===== config.mk =====
export PLATFORM = ihp-sg13g2
export DESIGN_NAME = pmem_row_tracker
export DESIGN_NICKNAME = d
export VERILOG_FILES = /design/src/rtl/pmem_pkg.sv /design/src/rtl/pmem_row_tracker.sv
export SDC_FILE = /design/constraint.sdc
export NUM_CORES = 1
export LEC_CHECK = 0
export ABC_AREA = 1
export BUFFER_PORTS_ARGS = -buffer_cell sg13g2_buf_2
export CAP_MARGIN = 20
export CORE_AREA = 18 18 81 84
export CTS_CLUSTER_DIAMETER = 100
export DETAILED_ROUTE_END_ITERATION = 6
export DIE_AREA = 0 0 99 102
export PLACE_DENSITY = 0.45
export SLEW_MARGIN = 15
export SYNTH_ARGS = -nofsm -noshare
export SYNTH_HDL_FRONTEND = slang
export SYNTH_SLANG_ARGS = --single-unit

===== constraint.sdc =====
create_clock -name clk -period 1.2 [get_ports clk]
set_input_delay 0.06 -clock clk [delete_from_list [all_inputs] [get_ports clk]]
set_output_delay 0.06 -clock clk [all_outputs]
set_load 0.02 [all_outputs]

===== src/rtl/pmem_pkg.sv =====
// Shared types and address helpers for the banked physical-memory model.
package pmem_pkg;

  typedef enum logic [1:0] {
    ST_IDLE = 2'd0,
    ST_BUSY = 2'd1,
    ST_RESP = 2'd2
  } pmem_state_e;

  // Byte-offset bits inside one line: log2(LINE_WIDTH/8).
  function automatic int unsigned offset_bits(input int unsigned line_width);
    return $clog2(line_width / 8);
  endfunction

  // Line index: drop the byte offset, keep idx_bits of the remaining address.
  function automatic int unsigned line_index(input logic [63:0] addr,
                                             input int unsigned off_bits,
                                             input int unsigned idx_bits);
    logic [63:0] shifted;
    logic [63:0] mask;
    shifted = addr >> off_bits;
    mask    = (64'(1) << idx_bits) - 64'(1);
    return 32'(shifted & mask);
  endfunction

  // Row number of a line: line index divided by lines-per-row.
  function automatic int unsigned row_of(input int unsigned line,
                                         input int unsigned row_shift);
    return line >> row_shift;
  endfunction

endpackage


===== src/rtl/pmem_row_tracker.sv =====
// Open-row buffer: remembers the most recently opened row and flags hits.
module pmem_row_tracker
  import pmem_pkg::*;
#(
  parameter int unsigned ROW_W = 9
) (
  input  logic             clk,
  input  logic             rst_n,
  input  logic             load,
  input  logic [ROW_W-1:0] row,
  output logic             hit_c
);

  logic [ROW_W-1:0] open_row;
  logic             open_valid;

  // Open the requested row on every accepted request.
  always_ff @(posedge clk or negedge rst_n) begin
    if (!rst_n) begin
      open_row   <= '0;
      open_valid <= 1'b0;
    end else if (load) begin
      open_row   <= row;
      open_valid <= 1'b1;
    end
  end

  assign hit_c = open_valid && (row == open_row);

endmodule


==> impl_metrics.ini, run 1 <==
[critical_path]
reg2regPathDepth = 2
r2r_slack_ns = 0.75
worst_ep_required_time_ns = 1.14
crit_type = reg -> out
worst_ep_arrival_time_ns = 0.80
critPathLaunch = open_row[0]$_DFFE_PN0P_
regToRegEndpoint = open_row[8]$_DFFE_PN0P_
endpoint = hit_c
end_kind = output pin
r2r-start = open_row[8]$_DFFE_PN0P_
crit_path_max_fanout = 3
start_kind = register

[clock_network]
clock_latency_ns = 0.16
cts_resized = 0
cts_setup_buffers = 0
htree_levels = 1
cts_tree = built
cts_buffers = 3
cts_buffer_depth = 2
cts_sinks = 10
root_buffer = buf_2
cts.hold.buffers_added = 0
clk_pin_slew_ns = 0.06

[die]
num_tap_cells = 0
start_util_pct = 23.8
rows = 17
die_w_um = 99
coreArea_um2 = 4010
fp.dieH_um = 102
io_pins = 13
die_area_um2 = 10100

[pwr]
clockPowerShare_pct = 17.6
pwr-share-comb_pct = 11.8
ir_drop_v = 0.00156
power.total_mw = 0.675
power.density_nw_per_um2 = 626
p_sw_share_pct = 17.0
p_int_mw = 0.560
power_frac_seq_pct = 70.6
p_switching_mw = 0.115
p_leak_nw = 185

[worst_hold_path]
worstHoldStart = row[0]
min_path_type = in -> reg

[yosys]
yosysSeqAreaShare_pct = 51.4
syn_inst = 58
syn_nets = 70
yosys_warnings = 1
synth_area_leaders = dfrbpq_1, nand2_1, mux2_1
synth_top_area_cell = dfrbpq_1
synth_area_um2 = 953
synth_cell_types = 17
ys_ff_latch = 10
yosys.area.top_type_share_pct = 51.4
avgSynthCellArea_um2 = 16.4

[run]
cap_violations = 0

[placed_design]
gp_congestion = 0.494
placed_area_um2 = 1050
pre_cts_slack_ns = 0.520
post-dp-hpwl_mm = 1.21
port-buffer-count = 12

[finish]
antenna_cells = 0
nFillCells = 289
syn_to_final_growth_pct = 13.1
final_cell_area_um2 = 1080
finalNetCount = 88
drive_gt1_share_pct = 27.0

[global_routing]
grt_use_total_pct = 2.27
grt_pass1_vias = 445
antenna_found_initial = 0
overflow = 0
grt_pass1_wl_mm = 2.48
grt_max_degree = 7

[sta]
fmax_ghz = 1.17
drv_fanout = 0
grt_setup_unrepaired = false
hold_violations = 0
worst_pin_slew_ns = 0.175
relSlewSlack_pct = 93.0
setup_viol = 0
tns_ns = 0
timing.hold.ws_ns = 0.0678
fin_crit_sh_pct = 71.4
setup_slack_ns = 0.343
fin_crit_ns = 0.857
drv_slew = 0
clock_skew_ns = 0

[routing]
drc_errors = 0
dr.pass1.iters = 2
drtAntennaViolNets = 0
detailroute.via_count = 390
wl_mm = 1.44
routedWlPerCell_um = 19.5
drt_iter0_drc = 4
viasPerCell = 5.27

[run_status]
status = finished, final reports clean
[layout by cell type (no fill, tap or decap)]
| master | Yosys | final |
|---|---|---|
| inv_1 | 5 | 5 |
| a21oi_2 | 1 | 1 |
| o21ai_1 | 6 | 6 |
| nor2b_2 | 1 | 1 |
| nor2_1 | 6 | 6 |
| inv_2 | 2 | 2 |
| nand2b_1 | 2 | 2 |
| buf_2 | 1 | 15 |
| a21oi_1 | 1 | 1 |
| nand2_1 | 13 | 13 |
| nand3_1 | 1 | 1 |
| buf_1 | 0 | 3 |
| mux2_1 | 3 | 3 |
| xor2_1 | 1 | 1 |
| dfrbpq_1 | 10 | 10 |
| mux2_2 | 1 | 1 |
| xnor2_1 | 3 | 3 |
[synth_stat cells]
cell type and count:
nor2b_2 1, nand3_1 1, xor2_1 1, xnor2_1 3, mux2_2 1, nor2_1 6
dfrbpq_1 10, nand2b_1 2, a21oi_1 1, buf_2 1, nand2_1 13, mux2_1 3
o21ai_1 6, a21oi_2 1, inv_1 5, inv_2 2, buf_8 1
[registers in the layout, summed over array words and instances (netlist names)]
register / count
open_row: 9
open_valid: 1
[power groups by stage]
stage	registers (mW)	clock network (mW)	logic, mW
detailed placement	0.483	0	0.0804
finish	0.477	0.119	0.0795
floorplan	0.482	0	0.0556
global placement	0.483	0	0.0811
CTS	0.476	0.125	0.0812
global route	0.477	0.139	0.0911
[kinds of logic after synthesis]
family | after synthesis | synth area share [%]
muxes | 4 | 7.81
xor gates and xnor gates | 4 | 6.10
buffers and inverters | 9 | 7.81
and+or+nand+nor | 23 | 18.7
DFF | 10 | 51.4
AOI/OAI and AO/OA | 8 | 8.19
[through the flow]
step / utilization (%) / instances
finish: 26.9 / 74
detailed placement: 26.2 / 71
floorplan: - / 58
global route: 26.9 / 74
CTS: 26.9 / 74
global placement: 26.2 / 71
[layer usage]
metal / up-vias / global-route usage (%) / routed length (um)
Metal1: 220 / - / -
Metal2: 168 / 4.47 / 666
Metal3: 2 / 4.57 / 767
Metal4: 0 / 0 / 6
Metal5: - / 0 / 0
[area by class of cell]
cell class | count | area [um2] | share of cell area, %
inverters | 7 | 41.7 | 3.87
flip-flops and latches | 10 | 490 | 45.5
clock buffers | 3 | 27.2 | 2.53
multi-input cells | 39 | 388 | 36.0
repair buffers | 15 | 131 | 12.1
[critical path, cell delays in order (launching register included)]
cell	delay (ns)
dfrbpq_1	0.18
inv_1	0.05
nand2_1	0.04
o21ai_1	0.05
nor2_1	0.08
nand2_1	0.07
nor2_1	0.06
buf_2	0.11
[worst min path at each step]
stage / to / slack, ns / cells after the start
after floorplan: open_row[0]$_DFFE_PN0P_ / 0.16 / 0
after global placement: open_row[3]$_DFFE_PN0P_ / 0.23 / 3
after detailed placement: open_row[3]$_DFFE_PN0P_ / 0.24 / 3
after CTS: open_row[0]$_DFFE_PN0P_ / 0.06 / 3
after global routing: open_row[3]$_DFFE_PN0P_ / 0.07 / 3
final: open_row[0]$_DFFE_PN0P_ / 0.07 / 3
Power figures use the tool's default switching activity.
==> inputs of run 2 (changes only) <==
ABC_AREA = 0   (was 1)
PLACE_DENSITY = 0.42   (was 0.45)
clock period = 0.85 ns   (was 1.2 ns; I/O delays follow)
==> run 2 against run 1 <==
  * The run now ends with setup timing unresolved
  * Sequential power is 43% higher
  * Routed wire length is the same
  * Global-route usage down 0.14 points
  * Clock-buffer cell count stayed put
  * Worst hold slack improved by 0.018 ns
  * Via count shrank 30%
  * Clock power up 37%
  * Combinational power increased by 42%
  * Design area fell by 3.0%
  * Non-clock buffer count grew 2
  * Critical path type unchanged
  * First-iteration DRC count rose by 25%
==> impl_metrics.ini, run 2 <==
[clock_network]
htree_levels = 1
cts_buffer_depth = 2
cts_sinks = 10
cts.hold.buffers_added = 0
clk_pin_slew_ns = 0.06
clock_latency_ns = 0.15
cts_buffers = 3
cts_tree = built
root_buffer = buf_2

[run_status]
violations = setup timing
status = finished, violations left

[run]
cap_violations = 0

[finish]
regMostFlops = open_row
largestRegisters = open_row (9), open_valid (1)
final_cell_area_um2 = 1050
mostFrequentLayoutCell = buf_2
largest_register_ffs = 9
final_cell_mix = buf_2, xor2_1, mux2_1
syn_to_final_growth_pct = 24.4
antenna_cells = 0
finalNetCount = 66
drive_gt1_share_pct = 40.4

[critical_path]
crit_path_max_incr_delay_ns = 0.20
end_kind = output pin
cp_num_buf_inv = 1
crit_family = simple AND/OR/NAND/NOR gates
crit_path_max_fanout = 2
critPathSlowestCell = dfrbpq_2
start_kind = register
crit_type = reg -> out
worst_ep_required_time_ns = 0.81
worst_ep_arrival_time_ns = 0.88
worstPathCellList = xor2_1 > nor4_2 > and4_1 > buf_8

[yosys]
synth_ff_type = dfrbpq_1
syn_nets = 45
syn_inst = 33
synth_area_um2 = 840
avgSynthCellArea_um2 = 25.5
yosysSeqAreaShare_pct = 58.3
ys_ff_latch = 10
yosys.area.top_type_share_pct = 58.3
synth_area_leaders = dfrbpq_1, mux2_1, xor2_1
post-synth-top-count-cell = dfrbpq_1
synth_cell_types = 9
synth_top_area_cell = dfrbpq_1
yosys_warnings = 1
synthTopCellsByCount = dfrbpq_1, mux2_1, xor2_1, nor4_1

[pwr]
p_leak_nw = 188
power.density_nw_per_um2 = 917
ir_drop_v = 0.00382

[placed_design]
post-dp-hpwl_mm = 1.18
port-buffer-count = 12
pre_cts_slack_ns = 0.0221
placed_area_um2 = 976
gp_congestion = 0.459

[routing]
drt_iter0_drc = 5
drc_errors = 0
dr.pass1.iters = 2
viasPerCell = 5.27
metal4WireLength_um = 0
wl_metal2_um = 673
wl_mm = 1.44
routedWlPerCell_um = 27.7
detailroute.via_count = 274
metal3_length_um = 766
drtAntennaViolNets = 0

[global_routing]
grt_pass1_wl_mm = 2.11
antenna_found_initial = 0
grt_use_total_pct = 2.14
grt_pass1_vias = 338
grt_max_degree = 8
overflow = 0

[die]
num_tap_cells = 0
coreArea_um2 = 4010
fp.dieH_um = 102
start_util_pct = 21.0
rows = 17
die_area_um2 = 10100
io_pins = 13
die_w_um = 99

[sta]
setup_slack_ns = -0.0739
hold_violations = 0
clock_skew_ns = 0
grt_setup_unrepaired = true
relSlewSlack_pct = 95.4
fmax_ghz = 1.08
fin_crit_ns = 0.924
drv_slew = 0
worst_pin_slew_ns = 0.115
drv_fanout = 0
setup_viol = 1
fin_crit_sh_pct = 109

[worst_hold_path]
min_path_type = in -> reg
## run 2: cell types whose count changed after synthesis, moves of 5 or more
cell     previous run  this run
o21ai_1             6         0
xor2_1              1         8
mux2_1              3         8
inv_1               5         0
nand2_1            13         0
nor2_1              6         0
## run 2: cell families after synthesis
group	Yosys count	share of synthesized area (%)
flops	10	58.3
xor+xnor	9	15.6
mux	9	19.7
simple gates	4	5.40
buf+inv	1	1.08
## run 2: layout make-up
cell class	instances	area (um2)
fill	285	2960
sequential	10	495
multi-input combinational	22	363
timing repair buffer	17	160
clock buffer	3	27.2
## run 2: per-stage QoR
step                      setup TNS (ns)  total power [mW]  hold WS (ns)  std cells  util, %
after floorplan                        0             0.747         0.140         33        -
after CTS                        -0.0917             0.965        0.0784         52     26.0
after global routing              -0.128             0.997        0.0762         52     26.1
final                            -0.0739             0.958        0.0855         52     26.1
after global placement                 0             0.795         0.250         49     24.3
after detailed placement               0             0.795         0.251         49     24.3
## run 2: path summary, 6_finish.rpt
check	start	end	slack, ns	cells after the start
max in group asynchronous	rst_n	open_row[1]$_DFFE_PN0P_	0.54	2
min reg2reg	open_valid$_DFFE_PN0P_	open_valid$_DFFE_PN0P_	0.31	1
min in group asynchronous	rst_n	open_row[2]$_DFFE_PN0P_	0.12	1
min	row[7]	open_row[7]$_DFFE_PN0P_	0.09	2
max	open_row[5]$_DFFE_PN0P_	hit_c	-0.07	4
max reg2reg	open_row[1]$_DFFE_PN0P_	open_row[1]$_DFFE_PN0P_	0.36	2
## run 2: power breakdown
part | switching, mW | internal [mW]
Clock | 0.0927 | 0.0702
Sequential | 0.0153 | 0.667
Combinational | 0.0447 | 0.0680
Total | 0.153 | 0.805
## run 2: worst register-to-register path, stage delays in order (launching register included)
cell and delay, ns:
dfrbpq_1 0.19, buf_1 0.07, mux2_2 0.12
## run 2: metal layers
metal	up-vias	track usage (%)	part of all wire, %
Metal4	0	0	0
Metal2	112	4.56	47
Metal5	-	0	0
Metal3	0	4.01	53
Metal1	162	-	-
## run 2: repair_timing
action | 4_1_cts | 5_1_grt
setup buffers | 0 | 0
endpoints found under the setup margin | 1 | 1
gates resized for setup | 4 | 2
pin swaps | 5 | 0
==> inputs of run 3 (changes only) <==
CORE_AREA = 20 20 83 86   (was 18 18 81 84)
DIE_AREA = 0 0 103 106   (was 0 0 99 102)
==> run 3 against run 2 <==
  * The flow still finishes with violations (setup timing)
  * Worst hold slack got worse by 0.023 ns
  * Sequential share of layout area grew 0.93 points
  * Register-to-register slack gained 0.06 ns
  * Global-route usage fell by 0.096 points
  * Clock skew did not move
  * Critical endpoint unchanged
  * Largest cell class unchanged
==> impl_metrics.ini, run 3 (synthesized netlist as in run 2, its figures left out) <==
[run_status]
status = finished, violations left
violations = setup timing

[finish]
mostFrequentLayoutCell = buf_2
nFillCells = 255
antenna_cells = 0
final_cell_mix = buf_2, xor2_1, mux2_1
finalNetCount = 63
fin_cells = 49
largest_register_ffs = 9
seq_area_um2 = 497
multi_input_area_um2 = 363
syn_to_final_growth_pct = 22.5
regMostFlops = open_row
drive_gt1_share_pct = 49.0
largestRegisters = open_row (9), open_valid (1)
fin_util_pct = 27.3
final_cell_area_um2 = 1030

[sta]
timing.hold.ws_ns = 0.0625
relSlewSlack_pct = 94.9
drv_fanout = 0
setup_viol = 1
hold_violations = 0
grt_setup_unrepaired = true
fmax_ghz = 1.07
worst_pin_slew_ns = 0.128
fin_crit_sh_pct = 110
clock_skew_ns = 0
setup_slack_ns = -0.0835
fin_crit_ns = 0.934
drv_slew = 0

[critical_path]
worst_ep_arrival_time_ns = 0.89
worst_ep_required_time_ns = 0.81
start_kind = register
r2r-start = open_row[1]$_DFFE_PN0P_
r2r_slack_ns = 0.42
endpoint = hit_c
critPathLaunch = open_row[6]$_DFFE_PN0P_
reg2regPathDepth = 1
crit_path_max_fanout = 2
crit_type = reg -> out
end_kind = output pin
regToRegEndpoint = open_row[1]$_DFFE_PN0P_

[die]
num_tap_cells = 0
rows = 16
die_area_um2 = 10900
coreArea_um2 = 3770
start_util_pct = 22.3
io_pins = 13
die_w_um = 103
fp.dieH_um = 106

[global_routing]
grt_pass1_wl_mm = 2.21
overflow = 0
antenna_found_initial = 0
grt_use_total_pct = 2.04
grt_max_degree = 9
grt_pass1_vias = 363

[placed_design]
placed_area_um2 = 958
port-buffer-count = 12
gp_congestion = 0.499
placed_cells = 46
post-dp-hpwl_mm = 1.15

[pwr]
power.total_mw = 0.960
p_leak_nw = 177
power.density_nw_per_um2 = 933
ir_drop_v = 0.00491

[routing]
viasPerCell = 5.90
routedWlPerCell_um = 28.5
dr.pass1.iters = 2
drt_iter0_drc = 2
wl_mm = 1.40
drtAntennaViolNets = 0
drc_errors = 0
detailroute.via_count = 289

[clock_network]
htree_levels = 1
cts.hold.buffers_added = 0
cts_sinks = 10
cts_tree = built
cts_buffer_depth = 2
cts_setup_buffers = 0
cts_buffers = 3
clk_pin_slew_ns = 0.06
clock_latency_ns = 0.15
root_buffer = buf_2

[run]
cap_violations = 0

[worst_hold_path]
min_path_type = in -> async
[run 3: per-layer routing]
metal | vias to the layer above | track usage (%) | wire (um)
Metal2 | 130 | 3.95 | 596
Metal5 | - | 0 | 0
Metal1 | 155 | - | -
Metal4 | 0 | 0 | 7
Metal3 | 4 | 4.15 | 792
[run 3: layout make-up]
class / count / share of cell area, %
sequential: 10 / 48.3
multi-input combinational: 22 / 35.3
timing repair buffer: 14 / 13.8
clock buffer: 3 / 2.65
[run 3: critical path: stages (launching register included)]
cell      delay (ns)
dfrbpq_2        0.20
xor2_1          0.11
nor4_2          0.15
and4_1          0.18
buf_8           0.09
[run 3: how the worst min path moves through the flow]
stage	to	slack (ns)	cells past startpoint
after floorplan	open_row[0]$_DFFE_PN0P_	0.14	0
after global placement	open_row[2]$_DFFE_PN0P_	0.22	1
after detailed placement	open_row[7]$_DFFE_PN0P_	0.22	1
after CTS	open_row[7]$_DFFE_PN0P_	0.06	1
after global routing	open_row[2]$_DFFE_PN0P_	0.05	1
final	open_row[7]$_DFFE_PN0P_	0.06	1
[run 3: repair_timing]
action,in CTS,in global routing
gates resized for setup,4,3
setup endpoints to repair,1,1
pin swaps,3,0
[run 3: per-stage QoR]
stage,worst slack [ns],TNS [ns]
floorplan,0.165,0
global placement,0.0523,0
detailed placement,0.0534,0
CTS,-0.0972,-0.0972
global route,-0.137,-0.137
finish,-0.0835,-0.0835
[run 3: report_power, final]
part / internal (mW) / total (mW) / switching [mW]
combinational: 0.0652 / 0.109 / 0.0438
clock: 0.0703 / 0.166 / 0.0957
sequential: 0.669 / 0.685 / 0.0160
